### src/rtl/snn_debug_probe_if.sv
// Debug probe bundle: SNN-core observation inputs and the debug output bus.
// master drives the observed signals and config; slave is the probe itself.
interface snn_debug_probe_if #(
  parameter int unsigned N_NEURONS = 16,
  parameter int unsigned POT_W     = 6,
  parameter int unsigned N_L1      = 8,
  parameter int unsigned N_L2      = 8,
  parameter int unsigned OUT_W     = 8
);
  logic                         en;
  logic [7:0]                   cfg_in;
  logic [N_NEURONS*POT_W-1:0]   membrane_potentials;
  logic [N_L1-1:0]              spikes_l1;
  logic [N_L2-1:0]              spikes_l2;
  logic                         timestep_done;
  logic [OUT_W-1:0]             debug_output;
  logic                         debug_valid;
  logic                         frame_start;
  logic                         triggered;
  logic                         overrun;

  modport master (
    output en, cfg_in, membrane_potentials, spikes_l1, spikes_l2, timestep_done,
    input  debug_output, debug_valid, frame_start, triggered, overrun
  );

  modport slave (
    input  en, cfg_in, membrane_potentials, spikes_l1, spikes_l2, timestep_done,
    output debug_output, debug_valid, frame_start, triggered, overrun
  );
endinterface

### src/rtl/snn_debug_probe.sv
// SNN debug probe: static select, timestep snapshot, full-frame scan and
// spike-triggered capture of membrane potentials / spike vectors.
module snn_debug_probe #(
  parameter int unsigned N_NEURONS = 16,
  parameter int unsigned POT_W     = 6,
  parameter int unsigned N_L1      = 8,
  parameter int unsigned N_L2      = 8,
  parameter int unsigned OUT_W     = 8
) (
  input logic              clk,
  input logic              rst,
  snn_debug_probe_if.slave bus
);
  localparam logic [1:0] ModeStatic = 2'b00;
  localparam logic [1:0] ModeSnap   = 2'b01;
  localparam logic [1:0] ModeScan   = 2'b10;
  localparam logic [1:0] ModeTrig   = 2'b11;
  localparam logic [0:0] StIdle     = 1'b0;
  localparam logic [0:0] StStream   = 1'b1;

  localparam int unsigned PotsW   = N_NEURONS * POT_W;
  localparam logic [5:0]  NIdx    = 6'(N_NEURONS);
  localparam logic [5:0]  LastIdx = 6'(N_NEURONS + 1);

  logic [7:0]       cfg_q, cfg_d;
  logic [OUT_W-1:0] dout_q, dout_d;
  logic             valid_q, valid_d;
  logic             fs_q, fs_d;
  logic             trig_q, trig_d;
  logic             ovr_q, ovr_d;
  logic [0:0]       state_q, state_d;
  logic [5:0]       cnt_q, cnt_d;
  logic [PotsW-1:0] sh_pots_q, sh_pots_d;
  logic [N_L1-1:0]  sh_l1_q, sh_l1_d;
  logic [N_L2-1:0]  sh_l2_q, sh_l2_d;

  logic [1:0]       mode;
  logic [5:0]       idx;
  logic [5:0]       trig_idx;
  logic             watched_hit;
  logic [OUT_W-1:0] trig_word;

  // Word k of the frame: potentials first, then L1 spikes, anything beyond is L2.
  function automatic logic [OUT_W-1:0] sel_word(input logic [5:0]       k,
                                                input logic [PotsW-1:0] pots,
                                                input logic [N_L1-1:0]  l1,
                                                input logic [N_L2-1:0]  l2);
    logic [OUT_W-1:0] w;
    if (k == NIdx) w = OUT_W'(l1);
    else           w = OUT_W'(l2);
    for (int i = 0; i < int'(N_NEURONS); i++) begin
      if (k == 6'(i)) w = OUT_W'(pots[i*POT_W +: POT_W]);
    end
    return w;
  endfunction

  assign mode        = cfg_q[7:6];
  assign idx         = cfg_q[5:0];
  assign trig_idx    = {1'b0, idx[5:1]};
  assign watched_hit = idx[0] ? |bus.spikes_l2 : |bus.spikes_l1;
  assign trig_word   = (trig_idx < NIdx) ?
                       sel_word(trig_idx, bus.membrane_potentials, '0, '0) : '0;

  always_comb begin
    cfg_d     = cfg_q;
    dout_d    = dout_q;
    valid_d   = valid_q;
    fs_d      = fs_q;
    trig_d    = trig_q;
    ovr_d     = ovr_q;
    state_d   = state_q;
    cnt_d     = cnt_q;
    sh_pots_d = sh_pots_q;
    sh_l1_d   = sh_l1_q;
    sh_l2_d   = sh_l2_q;
    if (bus.en) begin
      // Config load aborts everything and leaves the last word on the pins.
      cfg_d   = bus.cfg_in;
      trig_d  = 1'b0;
      ovr_d   = 1'b0;
      valid_d = 1'b0;
      fs_d    = 1'b0;
      state_d = StIdle;
      cnt_d   = '0;
    end else begin
      unique case (mode)
        ModeStatic: begin
          dout_d  = sel_word(idx, bus.membrane_potentials, bus.spikes_l1, bus.spikes_l2);
          valid_d = 1'b0;
          fs_d    = 1'b0;
        end
        ModeSnap: begin
          valid_d = bus.timestep_done;
          fs_d    = 1'b0;
          if (bus.timestep_done) begin
            dout_d = sel_word(idx, bus.membrane_potentials, bus.spikes_l1, bus.spikes_l2);
          end
        end
        ModeScan: begin
          valid_d = 1'b0;
          fs_d    = 1'b0;
          if (state_q == StStream) begin
            dout_d  = sel_word(cnt_q, sh_pots_q, sh_l1_q, sh_l2_q);
            valid_d = 1'b1;
            fs_d    = (cnt_q == '0);
            cnt_d   = cnt_q + 6'd1;
            if (cnt_q == LastIdx) state_d = StIdle;
            if (bus.timestep_done) ovr_d = 1'b1;
          end else if (bus.timestep_done) begin
            sh_pots_d = bus.membrane_potentials;
            sh_l1_d   = bus.spikes_l1;
            sh_l2_d   = bus.spikes_l2;
            cnt_d     = '0;
            state_d   = StStream;
          end
        end
        ModeTrig: begin
          valid_d = 1'b0;
          fs_d    = 1'b0;
          if (bus.timestep_done && !trig_q && watched_hit) begin
            dout_d  = trig_word;
            valid_d = 1'b1;
            trig_d  = 1'b1;
          end
        end
        default: ;
      endcase
    end
  end

  always_ff @(posedge clk or posedge rst) begin
    if (rst) begin
      cfg_q     <= '0;
      dout_q    <= '0;
      valid_q   <= 1'b0;
      fs_q      <= 1'b0;
      trig_q    <= 1'b0;
      ovr_q     <= 1'b0;
      state_q   <= StIdle;
      cnt_q     <= '0;
      sh_pots_q <= '0;
      sh_l1_q   <= '0;
      sh_l2_q   <= '0;
    end else begin
      cfg_q     <= cfg_d;
      dout_q    <= dout_d;
      valid_q   <= valid_d;
      fs_q      <= fs_d;
      trig_q    <= trig_d;
      ovr_q     <= ovr_d;
      state_q   <= state_d;
      cnt_q     <= cnt_d;
      sh_pots_q <= sh_pots_d;
      sh_l1_q   <= sh_l1_d;
      sh_l2_q   <= sh_l2_d;
    end
  end

  assign bus.debug_output = dout_q;
  assign bus.debug_valid  = valid_q;
  assign bus.frame_start  = fs_q;
  assign bus.triggered    = trig_q;
  assign bus.overrun      = ovr_q;
endmodule

### src/flat_wrapper.sv
// flat-port wrapper written by rule: the top's interface ports become plain ports
module snn_debug_probe_flat 
#(
  parameter int unsigned N_NEURONS = 16,
  parameter int unsigned POT_W     = 6,
  parameter int unsigned N_L1      = 8,
  parameter int unsigned N_L2      = 8,
  parameter int unsigned OUT_W     = 8
)
  (clk, rst, bus_en, bus_cfg_in, bus_membrane_potentials, bus_spikes_l1, bus_spikes_l2, bus_timestep_done, bus_debug_output, bus_debug_valid, bus_frame_start, bus_triggered, bus_overrun);
  snn_debug_probe_if #(.N_NEURONS(N_NEURONS), .POT_W(POT_W), .N_L1(N_L1), .N_L2(N_L2), .OUT_W(OUT_W)) bus_i ();
  input logic clk;
  input logic rst;
  input wire logic [$bits(bus_i.en)-1:0] bus_en;
  input wire logic [$bits(bus_i.cfg_in)-1:0] bus_cfg_in;
  input wire logic [$bits(bus_i.membrane_potentials)-1:0] bus_membrane_potentials;
  input wire logic [$bits(bus_i.spikes_l1)-1:0] bus_spikes_l1;
  input wire logic [$bits(bus_i.spikes_l2)-1:0] bus_spikes_l2;
  input wire logic [$bits(bus_i.timestep_done)-1:0] bus_timestep_done;
  output wire logic [$bits(bus_i.debug_output)-1:0] bus_debug_output;
  output wire logic [$bits(bus_i.debug_valid)-1:0] bus_debug_valid;
  output wire logic [$bits(bus_i.frame_start)-1:0] bus_frame_start;
  output wire logic [$bits(bus_i.triggered)-1:0] bus_triggered;
  output wire logic [$bits(bus_i.overrun)-1:0] bus_overrun;
  assign bus_i.en = bus_en;
  assign bus_i.cfg_in = bus_cfg_in;
  assign bus_i.membrane_potentials = bus_membrane_potentials;
  assign bus_i.spikes_l1 = bus_spikes_l1;
  assign bus_i.spikes_l2 = bus_spikes_l2;
  assign bus_i.timestep_done = bus_timestep_done;
  assign bus_debug_output = bus_i.debug_output;
  assign bus_debug_valid = bus_i.debug_valid;
  assign bus_frame_start = bus_i.frame_start;
  assign bus_triggered = bus_i.triggered;
  assign bus_overrun = bus_i.overrun;
  snn_debug_probe #(.N_NEURONS(N_NEURONS), .POT_W(POT_W), .N_L1(N_L1), .N_L2(N_L2), .OUT_W(OUT_W)) u_core (.clk(clk), .rst(rst), .bus(bus_i));
endmodule
### config.mk
export PLATFORM = ihp-sg13g2
export DESIGN_NAME = snn_debug_probe_flat
export DESIGN_NICKNAME = d
export VERILOG_FILES = /design/src/rtl/snn_debug_probe_if.sv /design/src/rtl/snn_debug_probe.sv /design/src/flat_wrapper.sv
export SDC_FILE = /design/constraint.sdc
export NUM_CORES = 1
export LEC_CHECK = 0
export BUFFER_PORTS_ARGS = -buffer_cell sg13g2_buf_2
export CORE_MARGIN = 17
export CORE_UTILIZATION = 45
export CTS_CLUSTER_DIAMETER = 150
export DETAILED_ROUTE_END_ITERATION = 7
export PLACE_DENSITY = 0.74
export SYNTH_ARGS = -nofsm -noshare
export SYNTH_HDL_FRONTEND = slang
export SYNTH_SLANG_ARGS = --single-unit
### constraint.sdc
create_clock -name clk -period 4.1 [get_ports clk]
set_input_delay 0.615 -clock clk [delete_from_list [all_inputs] [get_ports clk]]
set_output_delay 0.615 -clock clk [all_outputs]
set_load 0.01 [all_outputs]
==> impl_metrics.py, run 1 <==
metrics = {
    "cts": {
        "path_clk_slew_ps": 30,
        "cts_hold_buf": 0,
        "post_cts_resized": 0,
        "numClockSinks": 139,
        "clkLatencyLatePin_ps": 370,
        "cts.path.max_buffers": 3,
        "cts_tree": "done",
        "cts_root_buffer": "buf_8",
        "numCtsBuffers": 49,
        "postCtsSetupBuffers": 0,
        "cts-htree-levels": 5,
    },
    "sta": {
        "slew_viol_final": 0,
        "max_freq_ghz": 0.432,
        "timing.hold.ws_ps": 292,
        "worst_slew_pin_slew_ps": 596,
        "fin_ws_ps": 1780,
        "setup_tns_ps": 0,
        "drv_fanout": 1,
        "hold_violations": 0,
        "rsz0062_at_grt": "no",
        "fin_skew_ps": 8.04,
        "relSlewSlack_pct": 76.2,
        "period_share_pct": 56.5,
        "fin_crit_ps": 2320,
        "setup_viol": 0,
    },
    "floorplanning": {
        "io_pins": 136,
        "start_util_pct": 45.9,
        "die_h_um": 223,
        "dieArea_um2": 49500,
        "core-area_um2": 34900,
        "row_count": 49,
        "taps": 0,
        "floorplan.die.width_um": 223,
    },
    "worst_setup_path": {
        "timing.critical_path.buf_inv": 3,
        "crit_chain": "buf_1 -> nand2b_1 -> nor3_1 -> buf_1 -> buf_1 -> a221oi_1 -> a221oi_1 -> o21ai_1 -> a221oi_1 -> a22oi_1",
        "cp.depth": 10,
        "required_ps": 4330,
        "cp.arrival_ps": 2550,
        "cp_top_family": "compound AO/OA/AOI/OAI gates",
        "crit_slowest_cell": "nor3_1",
        "critPathMaxFanout": 8,
        "setup.worst_path.class": "reg2reg",
        "slowest_delay_ps": 370,
        "startpoint_type": "register",
        "cp-end-kind": "register",
        "worst_r2r_path_depth": 10,
    },
    "detailed_routing": {
        "drc": 0,
        "wl_mm": 45.5,
        "ant_nets": 0,
        "vias_per_cell": 7.52,
        "via_count": 8673,
        "first_pass_iters": 5,
        "wl_per_cell_um": 39.4,
        "first_iter_violations": 901,
    },
    "placement": {
        "io_buffers": 135,
        "pre_cts_ws_ps": 1750,
        "gp_congestion": 0.567,
        "hpwlAfterDp_mm": 36.6,
    },
    "yosys": {
        "synth-seq-cells": 139,
        "synth.distinct_cells": 38,
        "synth_nets": 1066,
        "synth_top_area_cell": "dfrbpq_1",
        "synthCells": 942,
        "yosysWarnings": 1,
        "synth_area_leaders": "dfrbpq_1, mux2_1, a22oi_1",
        "synth-main-ff-cell": "dfrbpq_1",
        "netlist_area_um2": 16000,
        "ys_seq_area_share_pct": 42.6,
        "synth_most_common_cell": "mux2_1",
        "synth_common_cells": "mux2_1, dfrbpq_1, o21ai_1",
        "netlist.area_leader.share_pct": 42.6,
        "syn-mean-instance-area_um2": 17.0,
    },
    "outcome": {
        "violations": "fanout limit",
        "status": "finished, violations left",
    },
    "layout": {
        "drive_above_1_share_pct": 17.9,
        "n_antenna_cell": 0,
        "syn_to_final_growth_pct": 16.8,
        "finalNetCount": 1269,
    },
    "global_routing": {
        "grt_pass1_vias": 8409,
        "grt_max_degree": 17,
        "grt_antenna_before_repair": 0,
        "track_usage_pct": 12.0,
        "grt_pass1_wl_mm": 65.2,
        "grt_overflow": 0,
    },
    "pwr": {
        "power_leakage_nw": 1130,
        "p_total_mw": 4.79,
        "p_per_area_nw_per_um2": 257,
        "vdd_ir_drop_max_v": 0.00956,
    },
    "hold_path": {
        "hold_path_depth": 2,
        "hold_path.class": "reg2reg",
    },
    "flow_run": {
        "cap_violations": 0,
    },
}
[cell families after synthesis]
group | share of synthesized area (%)
AND/OR/NAND/NOR | 17.0
AO/OA/AOI/OAI | 16.8
multiplexers | 17.2
flip-flops | 42.6
buffers and inverters | 6.12
XOR/XNOR | 0.363
[power breakdown]
group,internal (mW),total [mW],switching [mW]
Combinational,0.351,0.673,0.321
Clock,1.16,1.67,0.502
Sequential,2.30,2.46,0.152
[layout make-up]
cell class,count,area (um2)
clock buffer,49,1500
clock inverter,11,59.9
sequential,139,6810
inverter,30,165
fill,1951,16200
timing repair buffer,232,1930
multi-input combinational,693,8210
[cell usage in the layout, fill, tap and decap left out, types with 2 or more instances in the layout]
cell type / count
a21o_1: 12
a21oi_1: 47
a221oi_1: 30
a22oi_1: 82
and2_1: 18
and3_1: 7
and4_1: 4
buf_1: 97
buf_16: 16
buf_2: 135
buf_8: 33
dfrbpq_1: 139
inv_1: 40
mux2_1: 143
mux4_1: 4
nand2_1: 54
nand2_2: 3
nand2b_1: 33
nand3_1: 25
nand3b_1: 5
nand4_1: 19
nor2_1: 36
nor2_2: 2
nor2b_1: 16
nor2b_2: 2
nor3_1: 22
nor3_2: 5
nor4_1: 7
nor4_2: 8
o21ai_1: 86
or2_1: 14
or4_1: 3
xnor2_1: 3
[routing by layer]
metal | part of all wire (%) | GRT usage (%) | wire, um
Metal4 | 8.7 | 0.798 | 3940
Metal2 | 45 | 28.2 | 20500
Metal5 | 0.80 | 0 | 365
Metal3 | 45 | 19.9 | 20700
[metrics by stage]
step,instance area [um2],cells,utilization (%)
final,18700,1154,53.6
after global routing,18700,1154,53.6
after CTS,18700,1154,53.6
after floorplan,16000,942,-
after global placement,17100,1094,49.1
after detailed placement,17100,1094,49.1
[worst register-to-register path, stage delays in order, from the launching register on]
cell and delay [ps]:
dfrbpq_1 220, buf_1 170, nand2b_1 260, nor3_1 370, buf_1 260, buf_1 220, a221oi_1 80, a221oi_1 180
o21ai_1 120, a221oi_1 230, a22oi_1 90
[worst paths after layout]
| kind | startpoint | end | slack, ps |
|---|---|---|---|
| min reg2reg | u_core.bus.debug_output[4] | u_core.bus.debug_output[4] | 290 |
| max in group asynchronous | rst | u_core.sh_pots_q[26] | 2460 |
| max | u_core.cfg_q[2] | u_core.bus.debug_output[3] | 1780 |
| min in group asynchronous | rst | u_core.sh_pots_q[67] | 700 |
| min | u_core.bus.debug_output[4] | u_core.bus.debug_output[4] | 290 |
| max reg2reg | u_core.cfg_q[2] | u_core.bus.debug_output[3] | 1780 |
[state kept, by name (all words and copies together) (netlist names), 6 cells and up]
signal                   count
u_core.sh_pots_q            96
u_core.bus.debug_output      8
u_core.cfg_q                 8
u_core.sh_l1_q               8
u_core.sh_l2_q               8
u_core.cnt_q                 6
Power figures use the tool's default switching activity.
==> inputs of run 2 (changes only) <==
Settings changed: PLACE_DENSITY 0.74 to 0.76.
Clock period 4.1 ns to 1.9 ns, I/O delays scaled along.
==> impl_metrics.py, run 2 (synthesis results as in run 1) <==
metrics = {
    "outcome": {
        "violations": "fanout limit",
        "status": "finished, violations left",
    },
    "detailed_routing": {
        "first_iter_violations": 806,
        "ant_nets": 0,
        "drc": 0,
        "vias_per_cell": 7.47,
        "wl_per_cell_um": 38.8,
        "first_pass_iters": 5,
        "via_count": 8948,
        "wl_mm": 46.5,
    },
    "global_routing": {
        "grt_max_degree": 17,
        "grt_pass1_vias": 8783,
        "grt_pass1_wl_mm": 67.0,
        "track_usage_pct": 12.3,
        "grt_antenna_before_repair": 0,
        "grt_overflow": 0,
    },
    "placement": {
        "dp.cells": 1138,
        "pre_cts_ws_ps": 79.7,
        "placed_area_um2": 17600,
        "gp_congestion": 0.605,
        "io_buffers": 135,
        "hpwlAfterDp_mm": 37.9,
    },
    "worst_setup_path": {
        "cp.arrival_ps": 2040,
        "cp_top_family": "buffers and inverters",
        "crit_top_cell": "buf_1",
        "slowest_delay_ps": 250,
        "critPathMaxFanout": 8,
        "crit_chain": "buf_1 -> buf_1 -> buf_1 -> buf_1 -> a21oi_1 -> a221oi_1 -> o21ai_1 -> a221oi_1 -> a22oi_1",
        "required_ps": 2130,
        "setup.worst_path.class": "reg2reg",
        "startpoint_type": "register",
        "cp-end-kind": "register",
        "crit_slowest_cell": "dfrbpq_1",
        "timing.critical_path.buf_inv": 4,
    },
    "layout": {
        "finish.instance_area_um2": 19200,
        "syn_to_final_growth_pct": 19.9,
        "final_common_cell": "buf_2",
        "largest_reg_flops": 96,
        "finalNetCount": 1313,
        "finalNonFillerCells": 1198,
        "n_antenna_cell": 0,
        "drive_above_1_share_pct": 20.3,
        "regArea_um2": 6810,
        "multi_input_area_um2": 8230,
        "mostFrequentLayoutCells": "buf_2, mux2_1, dfrbpq_1, buf_1, o21ai_1",
        "largest-register": "u_core.sh_pots_q",
        "fill_cells": 1890,
    },
    "pwr": {
        "p_total_mw": 10.4,
        "p_per_area_nw_per_um2": 541,
        "vdd_ir_drop_max_v": 0.0259,
        "power_leakage_nw": 1110,
    },
    "floorplanning": {
        "dieArea_um2": 49500,
        "floorplan.die.width_um": 223,
        "die_h_um": 223,
        "row_count": 49,
        "io_pins": 136,
        "start_util_pct": 45.9,
        "taps": 0,
        "core-area_um2": 34900,
    },
    "cts": {
        "post_cts_resized": 0,
        "cts-htree-levels": 5,
        "cts_root_buffer": "buf_8",
        "numCtsBuffers": 49,
        "cts.path.max_buffers": 3,
        "clkLatencyLatePin_ps": 370,
        "cts_hold_buf": 0,
        "postCtsSetupBuffers": 0,
        "numClockSinks": 139,
        "cts_tree": "done",
        "path_clk_slew_ps": 20,
    },
    "sta": {
        "hold_violations": 0,
        "slew_viol_final": 0,
        "setup_tns_ps": 0,
        "fin_skew_ps": 5.50,
        "period_share_pct": 95.0,
        "fin_crit_ps": 1810,
        "rsz0062_at_grt": "no",
        "setup_viol": 0,
        "relSlewSlack_pct": 77.9,
        "max_freq_ghz": 0.554,
        "drv_fanout": 1,
        "worst_slew_pin_slew_ps": 555,
        "fin_ws_ps": 94.1,
    },
    "hold_path": {
        "hold_path.class": "in2reg",
    },
    "flow_run": {
        "cap_violations": 0,
    },
}
## run 2: metrics by stage
step                util [%]  hold slack (ps)
finish                  55.0             78.1
global route            55.0             49.1
CTS                     54.9             54.8
detailed placement      50.4              285
global placement        50.4              281
floorplan                  -              279
## run 2: worst register-to-register path: stages, from the launching register on
cell and delay (ps):
dfrbpq_1 250, buf_1 170, buf_1 170, buf_1 190, buf_1 210, a21oi_1 130, a221oi_1 140, o21ai_1 110
a221oi_1 210, a22oi_1 100
## run 2: area by class of cell
cell class	count	area share (%)
Sequential cell	139	35.5
Clock buffer	49	7.85
Multi-Input combinational cell	693	43.0
Timing Repair Buffer	276	12.5
Inverter	30	0.871
Clock inverter	11	0.312
## run 2: metal layers
layer / vias to the layer above / routed length [um] / track usage (%) / part of all wire, %
Metal3: 645 / 20100 / 19.4 / 43
Metal5: - / 539 / 0.248 / 1.2
Metal2: 4151 / 20600 / 29.2 / 44
Metal4: 53 / 5200 / 1.24 / 11
Metal1: 4099 / - / - / -
## run 2: path summary, 6_finish.rpt
path	cells after the start	start	to	slack, ps
max in group asynchronous	5	rst	u_core.sh_pots_q[20]	1060
min reg2reg	2	u_core.bus.overrun	u_core.bus.overrun	290
min in group asynchronous	2	rst	u_core.sh_pots_q[64]	200
max reg2reg	9	u_core.cfg_q[0]	u_core.bus.debug_output[3]	90
min	3	bus_cfg_in[0]	u_core.cfg_q[0]	80
max	9	u_core.cfg_q[0]	u_core.bus.debug_output[3]	90
## run 2: power breakdown
part	total, mW	internal [mW]	switching, mW
registers	5.29	4.97	0.319
logic	1.49	0.781	0.705
clock network	3.59	2.51	1.08
total	10.4	8.26	2.10
==> inputs of run 3 (changes only) <==
Settings changed: BUFFER_PORTS_ARGS -buffer_cell sg13g2_buf_2 to -buffer_cell sg13g2_buf_4, GPL_TIMING_DRIVEN set to 0.
==> impl_metrics.py, run 3 (synthesis results as in run 1) <==
metrics = {
    "cts": {
        "cts.path.max_buffers": 3,
        "cts_tree": "done",
        "clkLatencyLatePin_ps": 380,
        "cts_hold_buf": 0,
        "path_clk_slew_ps": 30,
        "cts-htree-levels": 5,
        "numCtsBuffers": 49,
        "numClockSinks": 139,
        "cts_root_buffer": "buf_8",
    },
    "layout": {
        "largest-register": "u_core.sh_pots_q",
        "n_antenna_cell": 0,
        "syn_to_final_growth_pct": 29.8,
        "finalNonFillerCells": 1249,
        "largest_reg_flops": 96,
        "drive_above_1_share_pct": 25.8,
        "mostFrequentLayoutCells": "buf_4, mux2_1, dfrbpq_1, buf_1, o21ai_1",
        "finish.instance_area_um2": 20800,
        "finalNetCount": 1364,
        "final_common_cell": "buf_4",
    },
    "outcome": {
        "violations": "fanout limit, setup timing",
        "status": "finished, violations left",
    },
    "detailed_routing": {
        "via_count": 9508,
        "wl_per_cell_um": 42.3,
        "drc": 0,
        "vias_per_cell": 7.61,
        "first_iter_violations": 923,
        "ant_nets": 0,
        "wl_mm": 52.8,
        "first_pass_iters": 5,
    },
    "worst_setup_path": {
        "cp.arrival_ps": 2160,
        "crit_chain": "buf_8 -> or2_1 -> nor4_2 -> buf_2 -> mux2_1 -> mux2_1 -> a221oi_1 -> o21ai_1 -> a221oi_1 -> o21ai_1",
        "timing.critical_path.buf_inv": 2,
        "crit_slowest_cell": "a221oi_1",
        "cp-end-kind": "register",
        "critPathMaxFanout": 5,
        "setup.worst_path.class": "reg2reg",
        "r2r_setup_slack_ps": -8,
        "required_ps": 2150,
        "startpoint_type": "register",
        "slowest_delay_ps": 250,
        "cp_top_family": "compound AO/OA/AOI/OAI gates",
    },
    "global_routing": {
        "grt_overflow": 0,
        "track_usage_pct": 13.8,
        "global_route.usage.metal2_pct": 31.2,
        "grt_util_metal3_pct": 22.0,
        "grt_pass1_wl_mm": 73.7,
        "grt_antenna_before_repair": 0,
        "grt_max_degree": 17,
        "top_usage_layer": "Metal2",
        "use_metal4_pct": 2.75,
        "grt_pass1_vias": 9131,
    },
    "sta": {
        "hold_violations": 0,
        "fin_ws_ps": -7.51,
        "period_share_pct": 100,
        "max_freq_ghz": 0.524,
        "setup_viol": 1,
        "drv_fanout": 1,
        "fin_skew_ps": 7.77,
        "rsz0062_at_grt": "yes",
        "slew_viol_final": 0,
        "timing.hold.ws_ps": 75.6,
        "fin_crit_ps": 1910,
        "worst_slew_pin_slew_ps": 507,
        "relSlewSlack_pct": 79.8,
    },
    "floorplanning": {
        "core-area_um2": 34900,
        "start_util_pct": 45.9,
        "dieArea_um2": 49500,
        "floorplan.die.width_um": 223,
        "row_count": 49,
        "io_pins": 136,
        "taps": 0,
        "die_h_um": 223,
    },
    "placement": {
        "dp.cells": 1159,
        "placed_area_um2": 18500,
        "gp_congestion": 0.613,
        "hpwlAfterDp_mm": 42.0,
        "io_buffers": 133,
    },
    "pwr": {
        "p_per_area_nw_per_um2": 512,
        "vdd_ir_drop_max_v": 0.00675,
        "power_leakage_nw": 1060,
    },
    "hold_path": {
        "hold_path.class": "in2reg",
    },
    "flow_run": {
        "cap_violations": 0,
    },
}
## run 3: cell count changes in the layout (fill, tap and decap cells not counted), moves of 2 or more
cell and delta:
nor2_2 +2, buf_8 +10, dfrbpq_1 -3, nand2_1 -2, nor4_2 +2, buf_2 -105, nand2_2 +2, buf_4 +159
nor3_2 +2, nor2_1 -2, nor3_1 -2, dfrbpq_2 +3, buf_1 -14, nor4_1 -2
## run 3: final timing paths
kind	from	cells after the start	end
max	u_core.cnt_q[2]	10	u_core.bus.debug_output[4]
min	bus_cfg_in[1]	3	u_core.cfg_q[1]
max reg2reg	u_core.cnt_q[2]	10	u_core.bus.debug_output[4]
min reg2reg	u_core.bus.debug_output[4]	2	u_core.bus.debug_output[4]
max in group asynchronous	rst	7	u_core.sh_pots_q[84]
min in group asynchronous	rst	4	u_core.sh_l2_q[4]
## run 3: final cells by class
| type | count | area, um2 |
|---|---|---|
| fill | 1765 | 14100 |
| inverter | 30 | 169 |
| buffer | 75 | 813 |
| clock inverter | 11 | 59.9 |
| multi-input combinational | 693 | 8290 |
| clock buffer | 49 | 1500 |
| timing repair buffer | 252 | 3120 |
| sequential | 139 | 6810 |
## run 3: where the power goes
part | internal [mW] | switching [mW] | total, mW
Clock | 2.51 | 1.11 | 3.62
Combinational | 0.933 | 0.808 | 1.74
Sequential | 4.97 | 0.291 | 5.26
## run 3: repair_timing
action                                  4_1_cts  5_1_grt
setup buffers                                18       17
gates resized for setup                      51       54
endpoints found under the setup margin      104       24
pin swaps                                    23       30
## run 3: worst min-delay path, cell delays in order
cell and delay [ps]:
buf_4 60, nand2_1 30, o21ai_1 40
## run 3: through the flow
| stage | setup TNS, ps | setup WS (ps) | power [mW] | util, % |
|---|---|---|---|---|
| after floorplan | 0 | 195 | 6.18 | - |
| after global placement | -42580 | -340 | 6.80 | 51.4 |
| after detailed placement | -29180 | -589 | 6.89 | 53.2 |
| after CTS | 0 | 2.25 | 10.5 | 58.6 |
| after global routing | -92.3 | -51.4 | 10.9 | 59.6 |
| final | -7.51 | -7.51 | 10.6 | 59.6 |
## run 3: per-layer routing
metal / vias up / wire length, um
Metal2: 4373 / 22100
Metal4: 79 / 7270
Metal1: 4212 / -
Metal5: - / 731
Metal3: 844 / 22700
